**src/rtl/id_ex_pipe_stage_if.sv**
```systemverilog
// ID/EX stage handshake and payload bundle; the slave modport is the stage's own view.
interface id_ex_pipe_stage_if #(
  parameter int unsigned DATA_W = 32,
  parameter int unsigned OP_W   = 5,
  parameter int unsigned ADDR_W = 5
);
  logic              flush_i;
  logic              valid_i;
  logic              ready_o;
  logic [OP_W-1:0]   ALUop_i;
  logic [DATA_W-1:0] oprand1_i;
  logic [DATA_W-1:0] oprand2_i;
  logic [ADDR_W-1:0] writeAddr_i;
  logic              writeEnable_i;
  logic              valid_o;
  logic              ready_i;
  logic [OP_W-1:0]   ALUop_o;
  logic [DATA_W-1:0] oprand1_o;
  logic [DATA_W-1:0] oprand2_o;
  logic [ADDR_W-1:0] writeAddr_o;
  logic              writeEnable_o;

  modport master (
    output flush_i, valid_i, ALUop_i, oprand1_i, oprand2_i, writeAddr_i, writeEnable_i, ready_i,
    input  ready_o, valid_o, ALUop_o, oprand1_o, oprand2_o, writeAddr_o, writeEnable_o
  );

  modport slave (
    input  flush_i, valid_i, ALUop_i, oprand1_i, oprand2_i, writeAddr_i, writeEnable_i, ready_i,
    output ready_o, valid_o, ALUop_o, oprand1_o, oprand2_o, writeAddr_o, writeEnable_o
  );
endinterface

```
**src/rtl/id_ex_pipe_stage.sv**
```systemverilog
// ID/EX pipeline register with valid/ready handshake and synchronous flush.
// Define PIPE_SKID_EN for a registered ready_o backed by a one-entry skid register.
module id_ex_pipe_stage #(
  parameter int unsigned DATA_W = 32,
  parameter int unsigned OP_W   = 5,
  parameter int unsigned ADDR_W = 5,
  parameter int unsigned NOP_OP = 0
) (
  input logic               clk,
  input logic               rst,
  id_ex_pipe_stage_if.slave bus
);
  localparam logic [OP_W-1:0] NopOp = OP_W'(NOP_OP);

  typedef struct packed {
    logic [OP_W-1:0]   op;
    logic [DATA_W-1:0] a;
    logic [DATA_W-1:0] b;
    logic [ADDR_W-1:0] wa;
    logic              we;
  } beat_t;

  localparam beat_t IdleBeat = '{op: NopOp, a: '0, b: '0, wa: '0, we: 1'b0};

  beat_t in_beat;
  beat_t out_q, out_d;
  logic  ready;
  logic  accept;
  logic  retire;

  // Writes to register zero are architecturally discarded, so drop them here.
  assign in_beat = '{op: bus.ALUop_i, a: bus.oprand1_i, b: bus.oprand2_i, wa: bus.writeAddr_i,
                     we: bus.writeEnable_i && (bus.writeAddr_i != '0)};

`ifdef PIPE_SKID_EN
  typedef enum logic [1:0] {StEmpty, StOne, StFull} state_e;

  state_e state_q, state_d;
  beat_t  skid_q, skid_d;
  logic   ready_q;

  assign ready  = ready_q;
  assign accept = bus.valid_i && ready;
  assign retire = (state_q != StEmpty) && bus.ready_i;

  always_comb begin
    state_d = state_q;
    out_d   = out_q;
    skid_d  = skid_q;
    unique case (state_q)
      StEmpty: begin
        if (accept) begin
          state_d = StOne;
          out_d   = in_beat;
        end
      end
      StOne: begin
        if (accept && !retire) begin
          state_d = StFull;
          skid_d  = in_beat;
        end else if (accept) begin
          out_d = in_beat;
        end else if (retire) begin
          state_d = StEmpty;
          out_d   = IdleBeat;
        end
      end
      StFull: begin
        if (retire) begin
          state_d = StOne;
          out_d   = skid_q;
        end
      end
      default: begin
        state_d = StEmpty;
        out_d   = IdleBeat;
      end
    endcase
    // Flush wins over everything, including a beat offered this cycle.
    if (bus.flush_i) begin
      state_d = StEmpty;
      out_d   = IdleBeat;
    end
  end

  always_ff @(posedge clk or posedge rst) begin
    if (rst) begin
      state_q <= StEmpty;
      out_q   <= IdleBeat;
      skid_q  <= '0;
      ready_q <= 1'b1;
    end else begin
      state_q <= state_d;
      out_q   <= out_d;
      skid_q  <= skid_d;
      ready_q <= (state_d != StFull);
    end
  end
`else
  typedef enum logic {StEmpty, StOne} state_e;

  state_e state_q, state_d;

  // Without a skid entry, a full stage may only accept while it also retires.
  assign ready  = (state_q == StEmpty) || bus.ready_i;
  assign accept = bus.valid_i && ready;
  assign retire = (state_q != StEmpty) && bus.ready_i;

  always_comb begin
    state_d = state_q;
    out_d   = out_q;
    if (accept) begin
      state_d = StOne;
      out_d   = in_beat;
    end else if (retire) begin
      state_d = StEmpty;
      out_d   = IdleBeat;
    end
    if (bus.flush_i) begin
      state_d = StEmpty;
      out_d   = IdleBeat;
    end
  end

  always_ff @(posedge clk or posedge rst) begin
    if (rst) begin
      state_q <= StEmpty;
      out_q   <= IdleBeat;
    end else begin
      state_q <= state_d;
      out_q   <= out_d;
    end
  end
`endif

  assign bus.ready_o       = ready;
  assign bus.valid_o       = (state_q != StEmpty);
  assign bus.ALUop_o       = out_q.op;
  assign bus.oprand1_o     = out_q.a;
  assign bus.oprand2_o     = out_q.b;
  assign bus.writeAddr_o   = out_q.wa;
  assign bus.writeEnable_o = out_q.we;
endmodule

```
**src/flat_wrapper.sv**
```systemverilog
// flat-port wrapper written by rule: the top's interface ports become plain ports
module id_ex_pipe_stage_flat 
#(
  parameter int unsigned DATA_W = 32,
  parameter int unsigned OP_W   = 5,
  parameter int unsigned ADDR_W = 5,
  parameter int unsigned NOP_OP = 0
)
  (clk, rst, bus_flush_i, bus_valid_i, bus_ALUop_i, bus_oprand1_i, bus_oprand2_i, bus_writeAddr_i, bus_writeEnable_i, bus_ready_i, bus_ready_o, bus_valid_o, bus_ALUop_o, bus_oprand1_o, bus_oprand2_o, bus_writeAddr_o, bus_writeEnable_o);
  id_ex_pipe_stage_if #(.DATA_W(DATA_W), .OP_W(OP_W), .ADDR_W(ADDR_W)) bus_i ();
  input logic clk;
  input logic rst;
  input wire logic [$bits(bus_i.flush_i)-1:0] bus_flush_i;
  input wire logic [$bits(bus_i.valid_i)-1:0] bus_valid_i;
  input wire logic [$bits(bus_i.ALUop_i)-1:0] bus_ALUop_i;
  input wire logic [$bits(bus_i.oprand1_i)-1:0] bus_oprand1_i;
  input wire logic [$bits(bus_i.oprand2_i)-1:0] bus_oprand2_i;
  input wire logic [$bits(bus_i.writeAddr_i)-1:0] bus_writeAddr_i;
  input wire logic [$bits(bus_i.writeEnable_i)-1:0] bus_writeEnable_i;
  input wire logic [$bits(bus_i.ready_i)-1:0] bus_ready_i;
  output wire logic [$bits(bus_i.ready_o)-1:0] bus_ready_o;
  output wire logic [$bits(bus_i.valid_o)-1:0] bus_valid_o;
  output wire logic [$bits(bus_i.ALUop_o)-1:0] bus_ALUop_o;
  output wire logic [$bits(bus_i.oprand1_o)-1:0] bus_oprand1_o;
  output wire logic [$bits(bus_i.oprand2_o)-1:0] bus_oprand2_o;
  output wire logic [$bits(bus_i.writeAddr_o)-1:0] bus_writeAddr_o;
  output wire logic [$bits(bus_i.writeEnable_o)-1:0] bus_writeEnable_o;
  assign bus_i.flush_i = bus_flush_i;
  assign bus_i.valid_i = bus_valid_i;
  assign bus_i.ALUop_i = bus_ALUop_i;
  assign bus_i.oprand1_i = bus_oprand1_i;
  assign bus_i.oprand2_i = bus_oprand2_i;
  assign bus_i.writeAddr_i = bus_writeAddr_i;
  assign bus_i.writeEnable_i = bus_writeEnable_i;
  assign bus_i.ready_i = bus_ready_i;
  assign bus_ready_o = bus_i.ready_o;
  assign bus_valid_o = bus_i.valid_o;
  assign bus_ALUop_o = bus_i.ALUop_o;
  assign bus_oprand1_o = bus_i.oprand1_o;
  assign bus_oprand2_o = bus_i.oprand2_o;
  assign bus_writeAddr_o = bus_i.writeAddr_o;
  assign bus_writeEnable_o = bus_i.writeEnable_o;
  id_ex_pipe_stage #(.DATA_W(DATA_W), .OP_W(OP_W), .ADDR_W(ADDR_W), .NOP_OP(NOP_OP)) u_core (.clk(clk), .rst(rst), .bus(bus_i));
endmodule
```
**config.mk**
```make
export PLATFORM = ihp-sg13g2
export DESIGN_NAME = id_ex_pipe_stage_flat
export DESIGN_NICKNAME = d
export VERILOG_FILES = /design/src/rtl/id_ex_pipe_stage_if.sv /design/src/rtl/id_ex_pipe_stage.sv /design/src/flat_wrapper.sv
export SDC_FILE = /design/constraint.sdc
export NUM_CORES = 1
export LEC_CHECK = 0
export BUFFER_PORTS_ARGS = -buffer_cell sg13g2_buf_2
export CAP_MARGIN = 20
export CORE_ASPECT_RATIO = 1.5
export CORE_MARGIN = 24
export CORE_UTILIZATION = 26
export CTS_CLUSTER_SIZE = 6
export DETAILED_ROUTE_END_ITERATION = 10
export REMOVE_ABC_BUFFERS = 1
export SLEW_MARGIN = 15
export SYNTH_ARGS = -nofsm -noshare
export SYNTH_HDL_FRONTEND = slang
export SYNTH_SLANG_ARGS = --single-unit
```
**constraint.sdc**
```tcl
create_clock -name clk -period 4.73 [get_ports clk]
set_input_delay 0.2365 -clock clk [delete_from_list [all_inputs] [get_ports clk]]
set_output_delay 0.2365 -clock clk [all_outputs]
set_load 0.01 [all_outputs]
```
Word level (Yosys, flattened, before mapping):

Index checks and enable logic that the tools add are counted.
W data, S select, Z words.

* mux-type cells: 6
* bitwise operators: 1
* reductions and logical operators: 6

Operators by type and width (number)
* $mux W75: 3
* $reduce_bool A5 Y1: 1
* $logic_and A1 B1 Y1: 3
* $mux W1: 3
* $reduce_bool A3 Y1: 1
* $logic_or A1 B1 Y1: 1
* $not A1 Y1: 1

* register bits: 76
* output and inout bits: 77
* word-level logic and storage cells: 19

Longest topological paths before layout:

Gate-level depths: netlist (run 1).

* depth in word-level cells: 5
* gate-level depth with buffers: 6

Worst setup path before layout (run 1):

No wires, ideal clock.

* path type: input-to-reg
* start: input bus_ready_i
* end: register u_core.out_q (netlist bit u_core.bus.oprand1_o[24])
* arrival: 0.714 ns
* data required time: 4.602 ns
* slack: 3.888 ns
* stages on the path: 6
* cells stage by stage: nand2b_1 buf_2 buf_4 buf_2 nand3_1 o21ai_1

* cells in the longest elaborated chain, start to end: 4
* elaborated cells on any way between the ends: 6

Ends and longest elaborated chain
* start: declaration: line flat_wrapper.sv:20 `input wire logic [$bits(bus_i.ready_i)-1:0] bus_ready_i;`
* $logic_or A1 B1 Y1: line id_ex_pipe_stage.sv:105 `assign ready = (state_q == StEmpty) || bus.ready_i;`
* $logic_and A1 B1 Y1: line id_ex_pipe_stage.sv:106 `assign accept = bus.valid_i && ready;`
* $mux W75: line id_ex_pipe_stage.sv:112 `if (accept) begin`
* $mux W75: line id_ex_pipe_stage.sv:119 `if (bus.flush_i) begin`
* end signal: assignment: line id_ex_pipe_stage.sv:128 `out_q <= IdleBeat;`
* end signal: assignment: line id_ex_pipe_stage.sv:131 `out_q <= out_d;`
* end: declaration: line id_ex_pipe_stage.sv:26 `beat_t out_q, out_d;`

Parallel ways exist; a longest one is shown, timed or not.
A chain may end at the register's enable or synchronous reset.

Worst setup path after layout (run 1):

* start: register u_core.state_q (netlist: u_core.bus.valid_o)
* end: output bus_ready_o

* cells in the longest elaborated chain, start to end: 2

Ends and longest elaborated chain
* start: declaration: line id_ex_pipe_stage.sv:102 `state_e state_q, state_d;`
* start signal: assignment: line id_ex_pipe_stage.sv:127 `state_q <= StEmpty;`
* start signal: assignment: line id_ex_pipe_stage.sv:130 `state_q <= state_d;`
* $not A1 Y1: line id_ex_pipe_stage.sv:105
* $logic_or A1 B1 Y1: line id_ex_pipe_stage.sv:105
* end: declaration: line flat_wrapper.sv:21 `output wire logic [$bits(bus_i.ready_o)-1:0] bus_ready_o;`

Every way passes these cells.

==> results.cfg, run 1 <==
[setup_path]
crit_type = flip-flop to output port
rrSetupSlack_ps = 3030
rr_endpoint = u_core.bus.oprand1_o[22]
crit_path_end_kind = output port
path_common_cell = buf_1
crit_path_start = u_core.bus.valid_o
path_cells = nand2b_1 > buf_1 > buf_1 > buf_1 > buf_1 > buf_1 > buf_2
crit_family = buffers and inverters
slowest_delay_ps = 200
critical_path.slowest_cell = buf_1
critPathLaunchType = flip-flop
r2r_cells = 8
rr_startpoint = u_core.bus.valid_o
cp_max_fo = 8
cp_data_required_time_ps = 4490
path_buf_inv = 6
critPathArrivalTime_ps = 1550

[power]
intPower_mw = 1.48
p_seq_share_pct = 52.4
peakVddDrop_mv = 2.23
leakagePower_nw = 899
switching_power_uw = 294
switching_share_pct = 16.6
p_per_area_nw_per_um2 = 219
combPwrFrac_pct = 7.1
power_frac_clock_pct = 40.5

[synth]
synth.area.top_cells = dfrbpq_1 (64%), nand3_1 (12%), o21ai_1 (12%), inv_1 (7.2%), buf_2 (2.2%)
ys_ff_latch = 76
synth_top_area_share_pct = 63.9
synth_area_leader_cell = dfrbpq_1
synth_area_um2 = 5830
synth_cell_types = 14
yosys_warnings = 1
synth_area_per_cell_um2 = 17.3
ys_seq_area_share_pct = 63.9
synth_cells = 337

[global_routing]
grt_pass1_vias = 3050
grt_pass1_wl_um = 22800
grtUsageTotal_pct = 5.32
grt_max_degree = 17
grt_overflow = 0
antenna_found_initial = 0

[timing]
slew_viol_final = 0
finalCritPeriodShare_pct = 37.8
tns_ps = 0
holdWs_ps = 89.2
fmax_mhz = 560
relSlewSlack_pct = 89.6
rsz0062_at_grt = false
finClkSkew_ps = 2.73
setup_slack_ps = 2940
fin_crit_ps = 1790
drv_fanout = 1
hold_viol = 0
setup-violations-final = 0
worst_pin_slew_ps = 261

[die]
row_count = 47
core_area_um2 = 21700
pin_count = 157
die_h_um = 231
chipWidth_um = 170
nWellTaps = 0
start_util_pct = 26.9
die_area_um2 = 39400

[clocking]
worst_skew_pair.late_latency_ps = 290
path_clk_slew_ps = 30
cts.sinks = 76
htreeDepth = 4
cts_tree = done
holdBufCountCts = 0
clock-root-buffer = buf_8
clockBufferDepth = 2
cts_setup_buffers = 0
cts_resized = 0
cts_buffers = 17

[detailed_routing]
drtAntennaViolNets = 0
via_per_inst = 5.35
drc = 0
dr_total_vias = 2853
post_drt_wl_per_cell_um = 28.9
dr_wl_metal4_um = 98
wl_metal2_um = 8560
wl_um = 15400
firstDrtPassIters = 5
dr.first_iter.drc_count = 104
metal3WireLength_um = 6750

[placed_design]
place.gp.congestion = 0.574
port_buffers = 156
place_area_um2 = 7320
place_inst = 512
dpl.hpwl_um = 13000
place_ws_ps = 2980

[layout]
finalNonFillerCells = 533
syn2layout_area_growth_pct = 39.0
fin_nets = 611
antenna_cells = 0
stdcell_area_um2 = 8100
drive_above_1_share_pct = 32.6

[outcome]
status = finished with violations
violations = max-fanout violations

[min_path]
holdPathStages = 2
hold_end = u_core.bus.valid_o
holdCritPathClass = input pin to flip-flop
min_from = bus_flush_i

[flow_run]
maxCapViolations = 0
[registers in the layout, indices dropped and copies added, names as in the netlist]
signal / count
u_core.bus.ALUop_o: 5
u_core.bus.writeEnable_o: 1
u_core.bus.oprand1_o: 32
u_core.bus.oprand2_o: 32
u_core.bus.writeAddr_o: 5
u_core.bus.valid_o: 1
[cell type report]
cell class | count | area [um2]
clock buffer | 17 | 749
clock inverter | 4 | 21.8
fill | 1386 | 13600
inverter | 77 | 419
multi-input combinational | 159 | 1450
sequential | 76 | 3720
timing repair buffer | 200 | 1730
[kinds of logic after synthesis]
logic type	count (synthesis)	share of synthesized area (%)
and+or+nand+nor	83	13.0
buffers and inverters	102	11.2
AOI/OAI and AO/OA	76	11.8
DFF	76	63.9
[synthesized netlist by cell type (all sizes together)]
cell type and n:
a21oi 1, nand3 76, dfrbpq 76, buf 25
nand2 1, o21ai 75, inv 77, nor4 1
nand4 1, nor2b 2, nand2b 2
[cell usage in the layout, fill, tap and decap left out, drive strengths merged]
cell	instances
a21oi	1
nand4	1
nor2b	2
o21ai	75
nand3	76
inv	81
nor4	1
buf	217
nand2	1
nand2b	2
dfrbpq	76
[routing by layer]
metal	GRT usage [%]	vias to the layer above	part of all wire, %
Metal3	8.28	24	44
Metal2	13.5	1288	56
Metal5	0	-	0
Metal1	-	1541	-
Metal4	0	0	0.64
[power groups by stage]
stage | Combinational (mW) | Sequential [mW] | Clock (mW)
after global placement | 0.127 | 0.937 | 0
after global routing | 0.141 | 0.933 | 0.756
after detailed placement | 0.128 | 0.937 | 0
final | 0.127 | 0.930 | 0.718
after CTS | 0.129 | 0.930 | 0.733
after floorplan | 0.0433 | 0.945 | 0
[metrics by stage]
stage / total power, mW / utilization [%]
after global placement: 1.06 / 33.8
after detailed placement: 1.07 / 33.8
after floorplan: 0.988 / -
final: 1.77 / 37.4
after global routing: 1.83 / 37.4
after CTS: 1.79 / 37.4
[worst register-to-register path, stage delays in order (launching register included)]
cell	delay, ps
dfrbpq_1	200
nand2b_1	90
nand3_1	240
buf_1	200
buf_1	180
buf_1	170
buf_1	150
buf_1	180
o21ai_1	140
[worst max-delay path by stage]
stage                     depth (start not counted)                      end  slack, ps
after global placement                            9  u_core.bus.oprand2_o[3]       3030
after global routing                              7              bus_ready_o       2780
after detailed placement                          9  u_core.bus.oprand1_o[9]       2980
after CTS                                         7              bus_ready_o       2930
after floorplan                                   3    u_core.bus.ALUop_o[0]       2500
final                                             7              bus_ready_o       2940
Note: power is estimated with default switching activity, not from simulation.
==> run 2: changes to the inputs <==
==> constraint.sdc (replaced) <==
create_clock -name clk -period 1.8 [get_ports clk]
set_input_delay 0.09 -clock clk [delete_from_list [all_inputs] [get_ports clk]]
set_output_delay 0.09 -clock clk [all_outputs]
set_load 0.01 [all_outputs]
==> run 2 against run 1 <==
Sequential power rose to 2.6 times the previous value. Flip-flop and latch count did not move. Largest cell class unchanged. Sequential share of layout area fell by 6.5 points. Global-route usage rose by 0.73 points. Clock power rose to 2.6 times the previous value. Count of clock-buffer cells in the layout did not move. First-iteration DRC count rose by 89%. Hold slack got worse by 26 ps. The flow still finishes with violations (max-fanout violations). Via count rose by 15%. Power rose to 2.7 times the previous value. Die area did not move. Non-clock buffer count rose by 85.
==> results.cfg, run 2 (synthesis gave the netlist of run 1 again) <==
[clocking]
cts.sinks = 76
clock-root-buffer = buf_8
path_clk_slew_ps = 30
clockBufferDepth = 2
cts_buffers = 17
cts_tree = done
worst_skew_pair.late_latency_ps = 300
htreeDepth = 4

[global_routing]
grt_max_degree = 17
grt_pass1_wl_um = 25700
antenna_found_initial = 0
grt_pass1_vias = 3356
grtUsageTotal_pct = 6.06
grt_overflow = 0

[min_path]
hold_end = u_core.bus.writeEnable_o
holdCritPathClass = input pin to flip-flop
min_from = bus_ready_i
holdPathStages = 4

[die]
chipWidth_um = 170
start_util_pct = 26.9
pin_count = 157
nWellTaps = 0
die_h_um = 231
die_area_um2 = 39400
row_count = 47
core_area_um2 = 21700

[setup_path]
rr_endpoint = u_core.bus.valid_o
rr_startpoint = u_core.bus.valid_o
critPathLaunchType = flip-flop
critPathArrivalTime_ps = 1140
cp_max_fo = 8
crit_type = flip-flop to output port
rrSetupSlack_ps = 650
crit_path_end_kind = output port
cp_data_required_time_ps = 1710
r2r_cells = 4

[layout]
final_cell_mix = buf_2 (165), inv_1 (81), dlygate4sd3_1 (77)
antenna_cells = 0
ff_latch_area_um2 = 3720
fin_nets = 696
multi_input_area_um2 = 1450
syn2layout_area_growth_pct = 61.9
final_common_cell = buf_2
drive_above_1_share_pct = 29.8
finalNonFillerCells = 618
stdcell_area_um2 = 9430
fin_util_pct = 43.6
final.fill_count = 1275

[timing]
hold_viol = 0
tns_ps = 0
fmax_mhz = 812
setup-violations-final = 0
setup_slack_ps = 568
holdWs_ps = 63.4
finalCritPeriodShare_pct = 68.4
worst_pin_slew_ps = 239
relSlewSlack_pct = 90.4
drv_fanout = 1
finClkSkew_ps = 18.8
rsz0062_at_grt = false
fin_crit_ps = 1230
slew_viol_final = 0

[outcome]
violations = max-fanout violations
status = finished with violations

[detailed_routing]
wl_metal2_um = 9890
dr_total_vias = 3290
post_drt_wl_per_cell_um = 28.5
via_per_inst = 5.32
drc = 0
dr_wl_metal4_um = 451
firstDrtPassIters = 4
dr.first_iter.drc_count = 197
drtAntennaViolNets = 0
wl_um = 17600
metal3WireLength_um = 7250

[power]
finalPower_mw = 4.79
intPower_mw = 3.99
combPwrFrac_pct = 9.4
switching_power_uw = 801
peakVddDrop_mv = 5.31
power_frac_clock_pct = 39.5
switching_share_pct = 16.7
p_per_area_nw_per_um2 = 507
p_seq_share_pct = 51.1
leakagePower_nw = 848

[placed_design]
port_buffers = 156
dpl.hpwl_um = 13400
place_ws_ps = 665
place_inst = 520
place.gp.congestion = 0.569
place_area_um2 = 7410

[flow_run]
maxCapViolations = 0
-- run 2: worst max-delay path by stage --
| stage | start | endpoint | slack, ps | depth (start not counted) |
|---|---|---|---|---|
| after detailed placement | u_core.bus.valid_o | u_core.bus.oprand1_o[26] | 660 | 5 |
| after global placement | bus_valid_i | u_core.bus.oprand2_o[17] | 730 | 7 |
| after CTS | u_core.bus.valid_o | bus_ready_o | 520 | 4 |
| final | u_core.bus.valid_o | bus_ready_o | 570 | 4 |
| after floorplan | u_core.bus.valid_o | u_core.bus.ALUop_o[0] | -430 | 3 |
| after global routing | u_core.bus.valid_o | bus_ready_o | 460 | 4 |
-- run 2: cell type report --
| class | instances | area share (%) |
|---|---|---|
| sequential | 76 | 39.5 |
| timing repair buffer | 285 | 32.6 |
| multi-input combinational | 159 | 15.3 |
| clock buffer | 17 | 7.94 |
| inverter | 77 | 4.44 |
| clock inverter | 4 | 0.231 |
-- run 2: timing repair --
action | in CTS | in global routing
hold endpoints to repair | 76 | 0
hold buffers | 77 | 0
setup buffers | 0 | 0
resized for setup | 0 | 0
-- run 2: routing by layer --
metal / vias to the layer above / share of wire, % / GRT usage [%]
Metal3: 75 / 41 / 8.76
Metal5: - / 0.062 / 0
Metal4: 2 / 2.6 / 0
Metal1: 1712 / - / -
Metal2: 1501 / 56 / 16.2
-- run 2: power by group through the flow --
stage / registers (mW) / logic (mW) / clock network [mW]
finish: 2.44 / 0.452 / 1.89
global route: 2.45 / 0.493 / 2.01
CTS: 2.44 / 0.452 / 1.93
detailed placement: 2.46 / 0.349 / 0
global placement: 2.46 / 0.344 / 0
floorplan: 2.48 / 0.114 / 0
-- run 2: critical path, cell delays in order (launching register included) --
cell	delay [ps]
dfrbpq_1	190
nand2b_1	100
buf_1	200
buf_1	210
buf_2	140
==> run 3: changes to the inputs <==
==> constraint.sdc (replaced) <==
create_clock -name clk -period 1.08 [get_ports clk]
set_input_delay 0.054 -clock clk [delete_from_list [all_inputs] [get_ports clk]]
set_output_delay 0.054 -clock clk [all_outputs]
set_load 0.01 [all_outputs]
==> run 3 against run 2 <==
The flow still finishes with violations (max-fanout violations). Count of clock-buffer cells in the layout is the same. Core utilization grew 0.61 points. Largest cell class unchanged. Register-to-register slack lost 560 ps. Final area grew 1.4%. Clock skew shrank 16 ps. Via count grew 0.79%. Die area is the same. Sequential power grew 67%. Global-route usage grew 0.057 points. Non-clock buffer count grew 7. Worst setup slack lost 480 ps.
==> results.cfg, run 3 (synthesis gave the netlist of run 1 again) <==
[detailed_routing]
via_per_inst = 5.31
drc = 0
dr_total_vias = 3316
dr.first_iter.drc_count = 120
wl_um = 17900
post_drt_wl_per_cell_um = 28.6
firstDrtPassIters = 4
drtAntennaViolNets = 0

[flow_run]
maxCapViolations = 0

[global_routing]
grtUsageTotal_pct = 6.11
grt_pass1_vias = 3425
grt_pass1_wl_um = 26100
antenna_found_initial = 0
grt_max_degree = 17
grt_overflow = 0

[die]
chipWidth_um = 170
die_h_um = 231
die_area_um2 = 39400
row_count = 47
start_util_pct = 26.9
core_area_um2 = 21700
nWellTaps = 0
pin_count = 157

[layout]
syn2layout_area_growth_pct = 64.2
antenna_cells = 0
fin_util_pct = 44.2
final_common_cell = buf_2
final_cell_mix = buf_2 (167), inv_1 (81), dlygate4sd3_1 (77)
stdcell_area_um2 = 9570
final.fill_count = 1261
fin_nets = 703
drive_above_1_share_pct = 30.7

[setup_path]
crit_type = flip-flop to flip-flop
slowest_delay_ps = 210
crit_family = buffers and inverters
critPathLaunchType = flip-flop
path_buf_inv = 2
crit_path_end_kind = flip-flop
critPathArrivalTime_ps = 1140
cp_data_required_time_ps = 1230
critical_path.slowest_cell = dfrbpq_1
path_cells = nand2b_1 > nand3_1 > buf_8 > buf_1 > o21ai_1
cp_max_fo = 8

[min_path]
holdCritPathClass = input pin to flip-flop

[clocking]
clock-root-buffer = buf_8
worst_skew_pair.late_latency_ps = 290
htreeDepth = 4
path_clk_slew_ps = 30
cts_buffers = 17
cts.sinks = 76
cts_tree = done
clockBufferDepth = 2

[placed_design]
dpl.hpwl_um = 13600
port_buffers = 156
place.gp.congestion = 0.562
place_area_um2 = 7520

[timing]
finClkSkew_ps = 2.87
finalCritPeriodShare_pct = 91.7
worst_pin_slew_ps = 242
fmax_mhz = 1010
drv_fanout = 1
fin_crit_ps = 990
hold_viol = 0
holdWs_ps = 44.1
slew_viol_final = 0
tns_ps = 0
rsz0062_at_grt = true
relSlewSlack_pct = 90.4
setup-violations-final = 0

[power]
p_per_area_nw_per_um2 = 838
finalPower_mw = 8.02
peakVddDrop_mv = 35.2
leakagePower_nw = 843

[outcome]
status = finished with violations
violations = max-fanout violations
## run 3: cell count changes in the layout (fill, tap and decap cells not counted), sizes merged
cell and delta:
buf +7
## run 3: layer usage
layer,up-vias,track usage (%),share of wire [%],wire length [um]
Metal1,1733,-,-,-
Metal2,1511,16.0,57,10200
Metal3,72,8.96,41,7270
Metal4,0,0.156,2.3,406
Metal5,-,0,0,0
## run 3: final timing paths
path | depth (start not counted) | startpoint | slack [ps] | endpoint
max | 5 | u_core.bus.valid_o | 90 | u_core.bus.oprand1_o[26]
min | 4 | bus_ready_i | 40 | u_core.bus.writeEnable_o
max reg2reg | 5 | u_core.bus.valid_o | 90 | u_core.bus.oprand1_o[26]
min reg2reg | 2 | u_core.bus.oprand1_o[8] | 290 | u_core.bus.oprand1_o[8]
max in group asynchronous | 4 | rst | 640 | u_core.bus.oprand2_o[6]
min in group asynchronous | 3 | rst | 140 | u_core.bus.oprand1_o[4]
## run 3: repair_timing
| item | in CTS | in global routing |
|---|---|---|
| hold endpoints to repair | 76 | 0 |
| gates resized for setup | 0 | 5 |
| hold buffers | 77 | 0 |
| setup buffers | 0 | 0 |
| setup endpoints to repair | 0 | 11 |
## run 3: worst min-delay path, stage by stage
cell and delay [ps]:
buf_2 60, nand2_1 60, nand4_1 70, o21ai_1 50
## run 3: through the flow
step                      std cells  setup WS, ps
after global placement          526           113
after detailed placement        527          67.2
final                           625          90.1
after CTS                       625          19.3
after global routing            625         -5.53
after floorplan                 312         -1150
## run 3: power breakdown
group	total [mW]	switching (mW)	internal, mW
clock network	3.16	0.940	2.22
logic	0.781	0.362	0.419
registers	4.07	0.0564	4.02
total	8.02	1.36	6.66
## run 3: final cells by class
cell class / count / area, um2 / share of cell area (%)
Timing Repair Buffer: 292 / 3200 / 33.5
Multi-Input combinational cell: 159 / 1450 / 15.2
Inverter: 77 / 419 / 4.38
Sequential cell: 76 / 3720 / 38.9
Clock inverter: 4 / 21.8 / 0.228
Clock buffer: 17 / 749 / 7.83
